==> config.mk <==
export PLATFORM = asap7
export DESIGN_NAME = ascon_arbiter
export DESIGN_NICKNAME = d
export VERILOG_FILES = /design/src/rtl/ascon_arbiter.sv
export SDC_FILE = /design/constraint.sdc
export NUM_CORES = 1
export LEC_CHECK = 0
export BUFFER_PORTS_ARGS = -buffer_cell BUFx2_ASAP7_75t_R
export CELL_PAD_IN_SITES_DETAIL_PLACEMENT = 1
export CELL_PAD_IN_SITES_GLOBAL_PLACEMENT = 1
export CORE_AREA = 1.2 1.2 32 32.2
export CORNER = BC
export DETAILED_ROUTE_END_ITERATION = 6
export DIE_AREA = 0 0 33.2 33.4
export GPL_TIMING_DRIVEN = 0
export PLACE_DENSITY = 0.5
export RECOVER_POWER = 25
export SYNTH_ARGS = -nofsm -noshare
export SYNTH_HDL_FRONTEND = slang
export SYNTH_SLANG_ARGS = --single-unit
==> constraint.sdc <==
# times in ps, capacitances in fF
create_clock -name clock -period 390 [get_ports clock]
set_input_delay 19.5 -clock clock [delete_from_list [all_inputs] [get_ports clock]]
set_output_delay 19.5 -clock clock [all_outputs]
set_load 2 [all_outputs]
==> src/rtl/ascon_arbiter.sv <==
// ascon_arbiter
// Two-requester round-robin arbiter and job sequencer for a single Ascon core.
// One requester owns the core per job. The owner's key, nonce and data words
// are muxed onto the core inputs. The arbiter pulses the core start, returns
// the core's cipher-valid and done strobes to the owner, and aborts a stalled
// job through the core's system-enable input.
//
// Ports:
//   clock, reset_n            system clock, asynchronous active-low reset
//   i_req[1:0]                per-requester job request (level)
//   i_data_0/1, i_data_valid  requester data words and their valid bits
//   i_key_0/1, i_nonce_0/1    requester keys and nonces
//   i_core_valid_cipher       cipher-valid strobe from the core
//   i_core_done               end-of-job strobe from the core
//   o_grant[1:0]              registered one-hot owner
//   o_busy                    arbiter is not idle
//   o_core_sys_enable         core system enable (low only while aborting)
//   o_core_start              one-cycle job start pulse to the core
//   o_core_data_valid         owner's data valid, gated to the run phase
//   o_core_data/key/nonce     owner's data, key and nonce (zero with no owner)
//   o_valid_cipher[1:0]       cipher-valid routed to the owner
//   o_done[1:0]               job-done pulse routed to the owner
//   o_error[1:0]              watchdog-timeout pulse routed to the owner
module ascon_arbiter #(
  parameter int DATA_WIDTH = 64,
  parameter int KEY_WIDTH  = 128,
  parameter int TIMEOUT    = 1023
) (
  input  logic                  clock,
  input  logic                  reset_n,
  input  logic [1:0]            i_req,
  input  logic [DATA_WIDTH-1:0] i_data_0,
  input  logic [DATA_WIDTH-1:0] i_data_1,
  input  logic [1:0]            i_data_valid,
  input  logic [KEY_WIDTH-1:0]  i_key_0,
  input  logic [KEY_WIDTH-1:0]  i_key_1,
  input  logic [KEY_WIDTH-1:0]  i_nonce_0,
  input  logic [KEY_WIDTH-1:0]  i_nonce_1,
  input  logic                  i_core_valid_cipher,
  input  logic                  i_core_done,
  output logic [1:0]            o_grant,
  output logic                  o_busy,
  output logic                  o_core_sys_enable,
  output logic                  o_core_start,
  output logic                  o_core_data_valid,
  output logic [DATA_WIDTH-1:0] o_core_data,
  output logic [KEY_WIDTH-1:0]  o_core_key,
  output logic [KEY_WIDTH-1:0]  o_core_nonce,
  output logic [1:0]            o_valid_cipher,
  output logic [1:0]            o_done,
  output logic [1:0]            o_error
);

  localparam int CW = $clog2(TIMEOUT + 1);

  // The watchdog is cleared in GRANT, so it holds k-1 in the k-th RUN cycle;
  // matching TIMEOUT-1 makes ABORT follow exactly TIMEOUT RUN cycles.
  localparam logic [CW-1:0] WD_LAST = CW'(TIMEOUT - 1);
  localparam logic [CW-1:0] WD_ONE  = CW'(1);

  localparam logic [2:0] S_IDLE    = 3'd0;
  localparam logic [2:0] S_GRANT   = 3'd1;
  localparam logic [2:0] S_RUN     = 3'd2;
  localparam logic [2:0] S_RELEASE = 3'd3;
  localparam logic [2:0] S_ABORT   = 3'd4;

  logic [2:0]    state_q, state_d;
  logic [1:0]    grant_q, grant_d;
  logic          ptr_q, ptr_d;
  logic [CW-1:0] wdog_q, wdog_d;
  logic          tmo_q, tmo_d;
  logic          in_run;
  logic          owner_req;

  assign in_run    = (state_q == S_RUN);
  assign owner_req = |(i_req & grant_q);

  always_comb begin
    state_d = state_q;
    grant_d = grant_q;
    ptr_d   = ptr_q;
    wdog_d  = wdog_q;
    tmo_d   = tmo_q;
    case (state_q)
      S_IDLE: begin
        if (i_req != 2'b00) begin
          state_d = S_GRANT;
          if (i_req == 2'b11) grant_d = ptr_q ? 2'b10 : 2'b01;
          else                grant_d = i_req;
        end
      end
      S_GRANT: begin
        wdog_d  = '0;
        tmo_d   = 1'b0;
        state_d = S_RUN;
      end
      S_RUN: begin
        wdog_d = wdog_q + WD_ONE;
        // Done wins over a dropped request, which wins over the timeout.
        if (i_core_done) begin
          state_d = S_RELEASE;
        end else if (!owner_req) begin
          state_d = S_ABORT;
          tmo_d   = 1'b0;
        end else if (wdog_q == WD_LAST) begin
          state_d = S_ABORT;
          tmo_d   = 1'b1;
        end
      end
      S_RELEASE, S_ABORT: begin
        // Hand priority to the other requester for the next contended job.
        ptr_d   = grant_q[0];
        grant_d = 2'b00;
        state_d = S_IDLE;
      end
      default: begin
        state_d = S_IDLE;
        grant_d = 2'b00;
      end
    endcase
  end

  always_ff @(posedge clock or negedge reset_n) begin
    if (!reset_n) begin
      state_q <= S_IDLE;
      grant_q <= 2'b00;
      ptr_q   <= 1'b0;
      wdog_q  <= '0;
      tmo_q   <= 1'b0;
    end else begin
      state_q <= state_d;
      grant_q <= grant_d;
      ptr_q   <= ptr_d;
      wdog_q  <= wdog_d;
      tmo_q   <= tmo_d;
    end
  end

  // Owner operand mux; an idle arbiter presents all-zero operands.
  always_comb begin
    o_core_data  = '0;
    o_core_key   = '0;
    o_core_nonce = '0;
    if (grant_q[0]) begin
      o_core_data  = i_data_0;
      o_core_key   = i_key_0;
      o_core_nonce = i_nonce_0;
    end else if (grant_q[1]) begin
      o_core_data  = i_data_1;
      o_core_key   = i_key_1;
      o_core_nonce = i_nonce_1;
    end
  end

  assign o_grant           = grant_q;
  assign o_busy            = (state_q != S_IDLE);
  assign o_core_sys_enable = (state_q != S_ABORT);
  assign o_core_start      = (state_q == S_GRANT);
  assign o_core_data_valid = in_run & |(i_data_valid & grant_q);
  assign o_valid_cipher    = (in_run && i_core_valid_cipher) ? grant_q : 2'b00;
  assign o_done            = (in_run && i_core_done) ? grant_q : 2'b00;
  assign o_error           = (state_q == S_ABORT && tmo_q) ? grant_q : 2'b00;

endmodule
# After elaboration in Yosys (flattened, before gate mapping)
# Cells that the tools add are included.
# W data, S select, Z words.
[totals]
reg_bits = 17
latch_bits = 0
ramBits = 0
rom_bits = 0
inputBits = 648
elab_cells = 58
mem_count = 0
[op_classes]
addsub = 1
multipliers = 0
n_div = 0
magnitude_cmp = 0
n_eq_ne = 11
shift = 0
n_mux = 23
bitwise_logic = 4
n_reduce_logical = 14
[op_table]
columns = ["cell", "n"]
rows = [
  ["$mux W128", 4],
  ["$mux W64", 2],
  ["$pmux W10 S2", 1],
  ["$mux W2", 6],
  ["$mux W3", 4],
  ["$add A10 B1 Y10 const B", 1],
  ["$eq A10 B10 Y1 const B", 1],
  ["$pmux W3 S3", 1],
  ["$reduce_or A2 Y1", 4],
  ["$eq A3 B2 Y1 const B", 2],
  ["$and A2 B2 Y2", 2],
  ["$ne A2 B2 Y1 const B", 2],
  ["$ne A4 B3 Y1 const B", 1],
  ["$pmux W2 S2", 1],
  ["$reduce_and A2 Y1", 2],
  ["$reduce_bool A2 Y1", 2],
  ["$eq A3 B1 Y1 const B", 1],
  ["$eq A3 B3 Y1 const B", 1],
  ["$logic_and A1 B1 Y1", 3],
  ["$logic_not A3 Y1", 1],
  ["$mux W1", 3],
  ["$ne A3 B2 Y1 const B", 1],
  ["$ne A3 B3 Y1 const B", 1],
  ["$reduce_and A3 Y1", 1],
  ["other kinds (5)", 5],
]

# Depth between registers and ports, before layout
# Gate-level depths: netlist of the first run.
[depth]
ltp_word = 5
mapped_depth = 5

# Worst setup path after synthesis of the first run
# No wires, ideal clock.
[synth_timing]
kind = "flip-flop to flip-flop"
from = "register wdog_q[2]"
to = "register wdog_q[6]"
setup_time_ps = 5.3
arrival_time_ps = 166.2
t_required_ps = 384.7
path_slack_ps = 218.5
path_stages_with_launch = 6
path_buffers = 1
path_cell_list = "DFFASRHQNx1 OR3x1 OR5x1 BUFx6f OA211x2 AO21x2"
[synth_via]
elab_chain_len = 2
[synth_rtl]
columns = ["item", "line_no", "rtl"]
rows = [
  ["start: declaration", "70", "logic [CW-1:0] wdog_q, wdog_d;"],
  ["start signal: assignment", "134", "wdog_q <= wdog_d;"],
  ["$add A10 B1 Y10", "98", "wdog_d = wdog_q + WD_ONE;"],
  ["$pmux W10 S2", "84", "case (state_q)"],
]
# Every way passes these cells.
# A chain may end at the register's enable or synchronous reset.

# Worst setup path in the final report of the first run
[layout_timing]
from = "register grant_q[1], in the netlist o_grant[1]"
to = "output port o_core_key[31]"
[layout_via]
elab_chain_len = 2
[layout_rtl]
columns = ["item", "line_no", "rtl"]
rows = [
  ["start: declaration", "68", "logic [1:0] grant_q, grant_d;"],
  ["start signal: assignment", "132", "grant_q <= grant_d;"],
  ["$mux W128", "148", "end else if (grant_q[1]) begin"],
  ["$mux W128", "144", "if (grant_q[0]) begin"],
  ["end: declaration", "47", "output logic [KEY_WIDTH-1:0] o_core_key,"],
]
# Every way passes these cells.

==> results.ini, run 1 <==
[synth]
yosysTopAreaCell=AO22x1
ys_ff_latch=17
netlist_area_um2=62.1
syn_inst=502
ys_top_cells_by_area=AO22x1 68%, DFFASRHQNx1 10%, BUFx2 8.3%
ys_types=24
synth_top_cell_area_share_pct=68.1
syn_area_per_cell_um2=0.124
ys_seq_area_share_pct=10.4
ys_warn_count=1

[clocking]
htreeDepth=1
clk_latency_ps=35
post_cts_resize_count=0
cts_tree=done
cts_root_buf=BUFx8
clockBufferDepth=2
clkTransAtPathRegs_ps=12
cts_buffers=3
cts.sinks=17

[finish]
antenna_cells=0
finalNonFillerCells=1788
layout_commonest_cell=BUFx2
drive_above_1_share_pct=71.7
nets=2151
multi_input_area_um2=49.5
regArea_um2=6.44
nFillCells=4659
syn_to_final_growth_pct=131
mostFrequentLayoutCells=1052 x BUFx2, 322 x AO22x1, 17 x DFFASRHQNx1, 17 x TIEHIx1, 16 x INVx1

[power]
irDropWorstVdd_mv=2.52
power.density_nw_per_um2=15700
leakage_nw=70.1

[grt]
grt_max_degree=18
grt_pass1_vias=11900
gr-total-overflow=0
globalRouteTotalUtil_pct=8.94
grt_pass1_wl_mm=11.0

[place]
io_buffers=979
gp_congestion=0.699
place_hpwl_mm=8.21
dp.cells=1783

[floorplan]
io_pins=980
die-area_um2=1110
initial_core_util_pct=6.56
rows=114
coreArea_um2=946
die_w_um=33.2
die-height_um=33.4

[critical_path]
crit_type=flop to primary output
cpPeakStageDelay_ps=44
crit_fanout=10
cpMostUsedCell=BUFx2
cp.required_ps=371
reg2reg_setup_slack_ps=203
cp_data_arrival_time_ps=250
start_kind=flop
r2r-end=wdog_q[6]$_DFFE_PN0P_
rr_worst_depth=5
crit_slowest_cell=DFFASRHQNx1
timing.rr.start=wdog_q[2]$_DFFE_PN0P_
crit_chain=INVx1 -> AND2x2 -> BUFx2 -> BUFx2 -> AO22x1 -> BUFx2
cp-end-kind=primary output

[outcome]
status=complete, no violations

[route]
drc=0
detail_route.wl_per_cell_um=4.93
vias=12600
wl_mm=8.82
drtIter0Drc=119
viasPerCell=7.06
antenna_left=0
first_pass_iters=4

[sta]
maxSlewHeadroom_pct=80.9
fin_skew_ps=1.75
max_clock_freq_mhz=3710
setup_viol=0
final.setup.tns_ps=0
fin_crit_sh_pct=69.2
finalMaxSlewViolations=0
min_period_ps=270
rsz0062_at_grt=no
tightest_slew_ps=61.1
finalHoldViolCount=0

[run]
maxCapViolations=0

[min_path]
hold_class=primary input to async pin

layout make-up:
class                   instances  share of cell area (%)
clock buffers                   4                   0.529
multi-input cells             396                    34.6
inverters                      16                   0.489
flip-flops and latches         17                    4.50
tie cells                      17                   0.519
plain buffers                  72                    3.66
repair buffers                980                    49.9
well taps                     286                    5.82
worst max-delay path by stage:
stage               slack (ps)                     to                   start
floorplan                  219  wdog_q[6]$_DFFE_PN0P_   wdog_q[2]$_DFFE_PN0P_
global placement           156         o_core_key[36]  o_grant[1]$_DFFE_PN0P_
detailed placement         155       o_core_nonce[36]  o_grant[1]$_DFFE_PN0P_
CTS                        116       o_core_nonce[36]  o_grant[1]$_DFFE_PN0P_
global route                97       o_core_nonce[36]  o_grant[1]$_DFFE_PN0P_
finish                     120         o_core_key[31]  o_grant[1]$_DFFE_PN0P_
flip-flops by register name, summed over array words and instances, names as in the netlist:
| name | flops |
|---|---|
| wdog_q | 10 |
| ptr_q | 1 |
| o_grant | 2 |
| state_q | 3 |
| tmo_q | 1 |
cell families (layout without fill, tap and decap cells):
logic type      Yosys count  after routing  synth area share, %
compound gates          354            354                 73.6
buf+inv                  88           1072                 9.73
simple gates             41             41                 5.97
flops                    17             17                 10.4
other cells               1             17               0.0705
xor+xnor                  1              1                0.258
Yosys cell counts (all sizes together):
cell	instances
OR3	5
TIEHI	1
DFFASRHQN	17
AO21	12
XOR2	1
AO22	322
AO221	1
NOR2	7
OR5	2
OA211	5
BUF	72
OR2	1
AND3	8
OA21	4
INV	16
AOI22	1
OR4	4
NAND2	7
AND2	7
OAI21	6
AO32	3
timing repair:
| item | 4_1_cts | 5_1_grt |
|---|---|---|
| setup buffers | 0 | 0 |
| hold buffers | 1 | 0 |
| hold endpoints to repair | 17 | 0 |
stage by stage:
step	setup slack (ps)	instance area, um^2	util, %	power [W]	hold WS (ps)
4_1_cts	116	143	15.2	0.00231	4.43
5_1_grt	96.9	143	15.1	0.00238	5.61
2_1_floorplan	219	62.8	-	0.00114	2.60
3_5_place_dp	155	142	15.1	0.00222	29.1
6_report	120	143	15.1	0.00225	4.29
3_3_place_gp	156	142	15.1	0.00222	29.1
routing by layer:
layer / share of wire (%) / routed length [um] / vias to the layer above / GRT usage, %
M5: 16 / 1390 / 8 / 7.97
M1: - / - / 4116 / -
M4: 17 / 1470 / 574 / 6.63
M6: 0.11 / 10 / 4 / 0.0993
M3: 34 / 2990 / 1494 / 13.2
M7: 0 / 0 / - / 0
M2: 33 / 2950 / 6433 / 17.4
where the power goes:
group / internal [W] / leakage [nW] / total (W) / switching, W
combinational: 0.000940 / 67.6 / 0.00208 / 0.00114
sequential: 0.0000712 / 1.79 / 0.0000964 / 0.0000252
clock: 0.0000520 / 0.685 / 0.0000771 / 0.0000251
critical path, delay by kind of cell (launching register included):
kind                   cells  cell delay (ps)
AOI/OAI and AO/OA          1               29
and+or+nand+nor            1               30
buffers and inverters      4              100
DFF                        1               44
No activity file was read; power rests on OpenSTA's default activity.
==> run 2, diff against run 1 <==
Settings changed: ABC_AREA set to 1, CORE_AREA 1.2 1.2 32 32.2 to 1.2 1.2 31.9 32.1, DIE_AREA 0 0 33.2 33.4 to 0 0 33.1 33.3, PLACE_DENSITY 0.5 to 0.52.
Clock period 390 ps to 235 ps, I/O delays scaled along.
==> results.ini, run 2 <==
[outcome]
status=complete, no violations

[synth]
ys_types=25  ; +4.2%
yosysTopAreaCell=AO22x1
synth_comb_area_leader=compound AO/OA/AOI/OAI gates
synth-simple-area-share_pct=11.1  ; +5.1 points
ys_warn_count=1  ; unchanged
synth_top_cell_area_share_pct=65.0  ; -3.1 points
ys.flop_type=DFFASRHQNx1
synth_adder_area_share_pct=0  ; unchanged
ys_seq_area_share_pct=9.91  ; -0.47 points
async_flop_share_pct=100  ; unchanged
yosys.area_share.xor_xnor_pct=0.247  ; -0.012 points
netlist_area_um2=65.0  ; +4.7%
synth_compound_area_share_pct=68.6  ; -5.0 points
yosysMostFrequentCell=AO22x1
ys_top_cells_by_area=AO22x1 65%, DFFASRHQNx1 9.9%, BUFx2 7.3%
ys_ff_latch=17  ; unchanged
syn_area_per_cell_um2=0.124  ; about the same
synthTopCellsByCount=322 x AO22x1, 65 x BUFx2, 31 x NOR2x1
syn_inst=526  ; +4.8%

[run]
maxCapViolations=0  ; unchanged

[critical_path]
start_kind=flop
timing.rr.start=state_q[0]$_DFFE_PN0P_
r2r-end=tmo_q$_DFFE_PN0P_
cp.required_ps=223  ; -147 ps
crit_chain=INVx2 -> BUFx6f -> BUFx3 -> BUFx2 -> AO22x1 -> BUFx2
cp-end-kind=primary output
crit_fanout=10  ; unchanged
endpoint=o_core_data[21]
rr_worst_depth=7  ; +2
crit_path_start=o_grant[0]$_DFFE_PN0P_
crit_type=flop to primary output
cpPeakStageDelay_ps=45  ; about the same
cpMostUsedCell=BUFx2
crit_slowest_cell=DFFASRHQNx1
cp_data_arrival_time_ps=214  ; -37 ps
reg2reg_setup_slack_ps=49  ; -154 ps

[sta]
tightest_slew_ps=75.0  ; +13.9 ps
max_clock_freq_mhz=4430
fin_crit_sh_pct=96.0
layout_setup_ws_ps=9.49  ; -111 ps
finalHoldViolCount=0  ; unchanged
fin_skew_ps=1.15  ; -0.602 ps
setup_viol=0  ; unchanged
rsz0062_at_grt=yes
finalMaxSlewViolations=0  ; unchanged
maxSlewHeadroom_pct=76.6  ; -4.3 points
min_period_ps=226
hold_slack_ps=4.30  ; +0.00663 ps
final.setup.tns_ps=0  ; unchanged

[clocking]
cts_tree=done
clk_latency_ps=34  ; about the same
htreeDepth=1  ; unchanged
cts.sinks=17  ; unchanged
cts_root_buf=BUFx8
clockBufferDepth=2  ; unchanged
cts_buffers=3  ; unchanged
clkTransAtPathRegs_ps=11  ; about the same

[finish]
mostFrequentLayoutCells=1034 x BUFx2, 316 x AO22x1, 31 x NOR2x1
finalNonFillerCells=1817  ; +1.6%
largest_register_ff_count=10  ; unchanged
drive_above_1_share_pct=71.2  ; -0.52 points
syn_to_final_growth_pct=126
top_register=wdog_q
nets=2183  ; +1.5%
nFillCells=4676  ; +0.36%
regArea_um2=6.44  ; unchanged
layout_commonest_cell=BUFx2
antenna_cells=0  ; unchanged
multi_input_area_um2=51.9  ; +4.8%

[min_path]
holdPathStages=4
hold_class=primary input to flop

[route]
drtIter0Drc=114  ; -4.2%
antenna_left=0  ; unchanged
detail_route.wl_per_cell_um=4.91  ; -0.46%
viasPerCell=6.84  ; -3.2%
wl_mm=8.92  ; +1.2%
drc=0  ; unchanged
first_pass_iters=4  ; unchanged
vias=12400  ; -1.6%

[floorplan]
die_w_um=33.1  ; -0.30%
initial_core_util_pct=6.96  ; +0.40 points
rows=113  ; -0.88%
coreArea_um2=934  ; -1.2%
die-area_um2=1100  ; -0.60%
io_pins=980  ; unchanged
die-height_um=33.3  ; -0.30%

[grt]
grt_max_degree=18  ; unchanged
globalRouteTotalUtil_pct=9.16  ; +0.22 points
gr-total-overflow=0  ; unchanged
grt_pass1_vias=12200  ; +2.3%
grt_pass1_wl_mm=11.2  ; +1.9%

[place]
gp_congestion=0.723  ; +3.4%
io_buffers=979  ; unchanged
dp.cells=1804  ; +1.2%
place_hpwl_mm=8.33  ; +1.5%
place_ws_ps=2.29  ; -153 ps

[power]
irDropWorstVdd_mv=2.98  ; +18%
leakage_nw=74.8  ; +6.7%
power.density_nw_per_um2=27500  ; +75%

## run 2: stage by stage
stage	power [W]	util, %	cell area (um^2)
detailed placement	0.00399	15.6	145
finish	0.00405	15.8	147
floorplan	0.00203	-	65.7
CTS	0.00415	15.7	147
global route	0.00430	15.8	147
global placement	0.00399	15.6	145
## run 2: cells by family (layout without fill, tap and decap cells)
kind of cell / Yosys count / after routing
compound gates: 344 / 344
simple gates: 71 / 71
other cells: 1 / 17
xor+xnor: 1 / 1
flops: 17 / 17
buf+inv: 92 / 1084
## run 2: what timing repair did
action                                 CTS  global route
setup buffers                            3             1
pin swaps                                0             0
endpoints found under the hold margin   21             0
setup endpoints to repair              319           107
hold buffers                             5             0
gates resized for setup                 13            23
## run 2: worst min-delay path by stage
stage          startpoint  slack [ps]                      to
2_1_floorplan     reset_n          -5  o_grant[0]$_DFFE_PN0P_
3_3_place_gp      reset_n          20       ptr_q$_DFFE_PN0P_
3_5_place_dp      reset_n          21       ptr_q$_DFFE_PN0P_
4_1_cts          i_req[1]           3  o_grant[1]$_DFFE_PN0P_
5_1_grt          i_req[1]           5  o_grant[1]$_DFFE_PN0P_
6_report         i_req[1]           4  o_grant[1]$_DFFE_PN0P_
## run 2: layer usage
metal / track usage, % / vias up / wire [um]
M1: - / 4166 / -
M2: 17.1 / 6229 / 2950
M3: 14.4 / 1427 / 3220
M4: 6.79 / 607 / 1410
M5: 7.91 / 0 / 1340
M6: 0 / 0 / 0
M7: 0 / - / 0
## run 2: worst max-delay path, delay by kind of cell (launching register included)
| kind | cells | cell delay, ps |
|---|---|---|
| DFF | 1 | 45 |
| AOI/OAI and AO/OA | 1 | 29 |
| buffers and inverters | 5 | 99 |
## run 2: report_power, final
group	internal [W]	leakage, nW	switching [W]	total (W)
combinational	0.00172	72.5	0.00210	0.00382
clock	0.0000633	0.500	0.0000375	0.000101
sequential	0.000111	1.77	0.0000203	0.000131
## run 2: final cells by class
type,instances,area share [%]
timing repair buffer,988,49.0
inverter,18,0.575
buffer,74,4.27
tie,17,0.505
clock buffer,4,0.406
tap,283,5.61
multi-input combinational,416,35.3
sequential,17,4.38
==> run 3, diff against run 2 <==
--- a/config.mk
+++ b/config.mk
@@ -6,14 +6,14 @@
 export NUM_CORES = 1
 export LEC_CHECK = 0
-export ABC_AREA = 1
 export BUFFER_PORTS_ARGS = -buffer_cell BUFx2_ASAP7_75t_R
+export CAP_MARGIN = 20
 export CELL_PAD_IN_SITES_DETAIL_PLACEMENT = 1
 export CELL_PAD_IN_SITES_GLOBAL_PLACEMENT = 1
-export CORE_AREA = 1.2 1.2 31.9 32.1
+export CORE_AREA = 1.2 1.2 32.3 32.5
 export CORNER = BC
 export DETAILED_ROUTE_END_ITERATION = 6
-export DIE_AREA = 0 0 33.1 33.3
+export DIE_AREA = 0 0 33.5 33.7
 export GPL_TIMING_DRIVEN = 0
-export PLACE_DENSITY = 0.52
+export PLACE_DENSITY = 0.51
 export RECOVER_POWER = 25
 export SYNTH_ARGS = -nofsm -noshare
==> constraint.sdc (replaced) <==
# times in ps, capacitances in fF
create_clock -name clock -period 235 [get_ports clock]
set_input_delay 47 -clock clock [delete_from_list [all_inputs] [get_ports clock]]
set_output_delay 47 -clock clock [all_outputs]
set_load 2 [all_outputs]
==> results.ini, run 3 (same netlist as run 1, synthesis figures left out) <==
[sta]
maxSlewHeadroom_pct=80.9  ; +4.4 points
fin_skew_ps=1.41  ; +0.261 ps
finalMaxSlewViolations=0  ; unchanged
max_clock_freq_mhz=3780  ; -15%
min_period_ps=264  ; +38.7 ps
finalHoldViolCount=0  ; unchanged
fin_crit_sh_pct=112  ; +16 points
tightest_slew_ps=61.0  ; -14.0 ps
rsz0062_at_grt=yes
layout_setup_ws_ps=-29.2  ; -38.7 ps
setup_viol=324  ; +324

[clocking]
cts_buffers=3  ; unchanged
hold_buffers=0  ; -5
clockBufferDepth=2  ; unchanged
htreeDepth=1  ; unchanged
clkTransAtPathRegs_ps=12  ; about the same
clk_latency_ps=34  ; about the same
cts_tree=done
cts_root_buf=BUFx8
cts.sinks=17  ; unchanged

[floorplan]
coreArea_um2=964  ; +3.2%
initial_core_util_pct=6.44  ; -0.52 points
die_w_um=33.5  ; +1.2%
io_pins=980  ; unchanged
die-height_um=33.7  ; +1.2%
rows=115  ; +1.8%
die-area_um2=1130  ; +2.4%

[critical_path]
r2r-end=state_q[2]$_DFFE_PN0P_
crit_fanout=12  ; +2
crit_type=flop to primary output
endpoint=o_core_key[85]
cp.required_ps=188  ; -35 ps
cpMostUsedCell=BUFx3
timing.rr.start=wdog_q[5]$_DFFE_PN0P_
cp-end-kind=primary output
cp.depth=7  ; +1
crit_path_start=o_grant[0]$_DFFE_PN0P_
start_kind=flop
timing.critical_path.buf_inv=6  ; +1
crit_chain=BUFx3 -> INVx2 -> BUFx6f -> BUFx4f -> BUFx3 -> AO22x1 -> BUFx2
reg2reg_setup_slack_ps=52  ; +3 ps
cp_top_family=buffers and inverters
cpPeakStageDelay_ps=43  ; -2 ps
cp_data_arrival_time_ps=217  ; +3 ps
crit_slowest_cell=DFFASRHQNx1
rr_worst_depth=4  ; -3

[run]
maxCapViolations=0  ; unchanged

[finish]
nets=2176  ; -0.32%
final_area_um2=153  ; +3.9%
mostFrequentLayoutCells=954 x BUFx2, 264 x AO22x1, 58 x AO22x2
top_register=wdog_q
largest_register_ff_count=10  ; unchanged
syn_to_final_growth_pct=146
antenna_cells=0  ; unchanged
drive_above_1_share_pct=76.1  ; +4.9 points
layout_commonest_cell=BUFx2
final_core_util_pct=15.9  ; +0.11 points

[grt]
grt_pass1_wl_mm=11.4  ; +1.6%
grtUsagem2_pct=18.2  ; +1.1 points
grt-busiest-layer=M2
grt_pass1_vias=12100  ; -0.85%
globalRouteTotalUtil_pct=9.17  ; +0.019 points
gr-total-overflow=0  ; unchanged
grt.m4_usage_pct=6.04  ; -0.75 points
grt_max_degree=18  ; unchanged
grt_util_m3_pct=14.6  ; +0.19 points

[route]
drc=0  ; unchanged
detail_route.wl_per_cell_um=5.14  ; +4.8%
antenna_left=0  ; unchanged
viasPerCell=7.07  ; +3.4%
wl_mm=9.34  ; +4.7%
vias=12800  ; +3.3%
drtIter0Drc=122  ; +7.0%
first_pass_iters=4  ; unchanged

[outcome]
status=complete, but fails checks
violations=negative setup slack

[power]
leakage_nw=82.8  ; +11%
irDropWorstVdd_mv=4.45  ; +50%
p_total_w=0.00435  ; +7.5%
power.density_nw_per_um2=28500  ; +3.4%

[place]
place_hpwl_mm=8.57  ; +2.9%
io_buffers=979  ; unchanged
dpl-instance-area_um2=143  ; -1.9%
gp_congestion=0.710  ; -1.9%

[min_path]
hold_class=primary input to async pin

## run 3: final cells by class
class,count,area (um^2)
Sequential cell,17,6.44
Tap cell,288,8.40
Multi-Input combinational cell,396,50.5
Clock buffer,4,0.758
Inverter,16,0.729
Tie cell,17,0.744
Timing Repair Buffer,1005,76.9
Fill cell,4783,811
Buffer,72,8.54
## run 3: worst register-to-register path, delay by kind of cell (launching register included)
family	cells	stage delay, ps
AO/OA/AOI/OAI	1	23
flip-flops	1	58
AND/OR/NAND/NOR	3	88
## run 3: report_power, final
| part | switching [W] | leakage [nW] | internal, W |
|---|---|---|---|
| clock network | 0.0000398 | 0.685 | 0.0000863 |
| registers | 0.0000390 | 1.79 | 0.000118 |
| logic | 0.00206 | 80.3 | 0.00201 |
| total | 0.00214 | 82.8 | 0.00222 |
## run 3: worst min-delay path by stage
stage / from / to / slack, ps / cells past startpoint
after floorplan: reset_n / o_grant[0]$_DFFE_PN0P_ / 30 / 0
after global placement: wdog_q[8]$_DFFE_PN0P_ / wdog_q[8]$_DFFE_PN0P_ / 52 / 1
after detailed placement: wdog_q[8]$_DFFE_PN0P_ / wdog_q[8]$_DFFE_PN0P_ / 53 / 1
after CTS: reset_n / wdog_q[5]$_DFFE_PN0P_ / 20 / 1
after global routing: reset_n / wdog_q[5]$_DFFE_PN0P_ / 20 / 1
final: reset_n / wdog_q[5]$_DFFE_PN0P_ / 19 / 1
## run 3: stage by stage
stage / TNS [ps] / setup slack [ps] / cells / hold WS, ps
global placement: -5118 / -35.9 / 1785 / 52.5
floorplan: 0 / 39.5 / 518 / 30.1
CTS: -6085 / -26.9 / 1801 / 20.1
finish: -5626 / -29.2 / 1815 / 18.6
detailed placement: -5263 / -37.7 / 1785 / 52.9
global route: -9029 / -37.6 / 1815 / 19.5
## run 3: routing by layer
layer / vias up / routed length (um)
M3: 1490 / 3390
M1: 4166 / -
M2: 6582 / 3240
M6: 2 / 0
M7: - / 0
M5: 2 / 1290
M4: 596 / 1420
## run 3: repair_timing
item / CTS / global route
cloned: 4 / 7
resized for setup: 129 / 150
pin swaps: 7 / 26
setup buffers: 8 / 7
setup endpoints to repair: 328 / 324
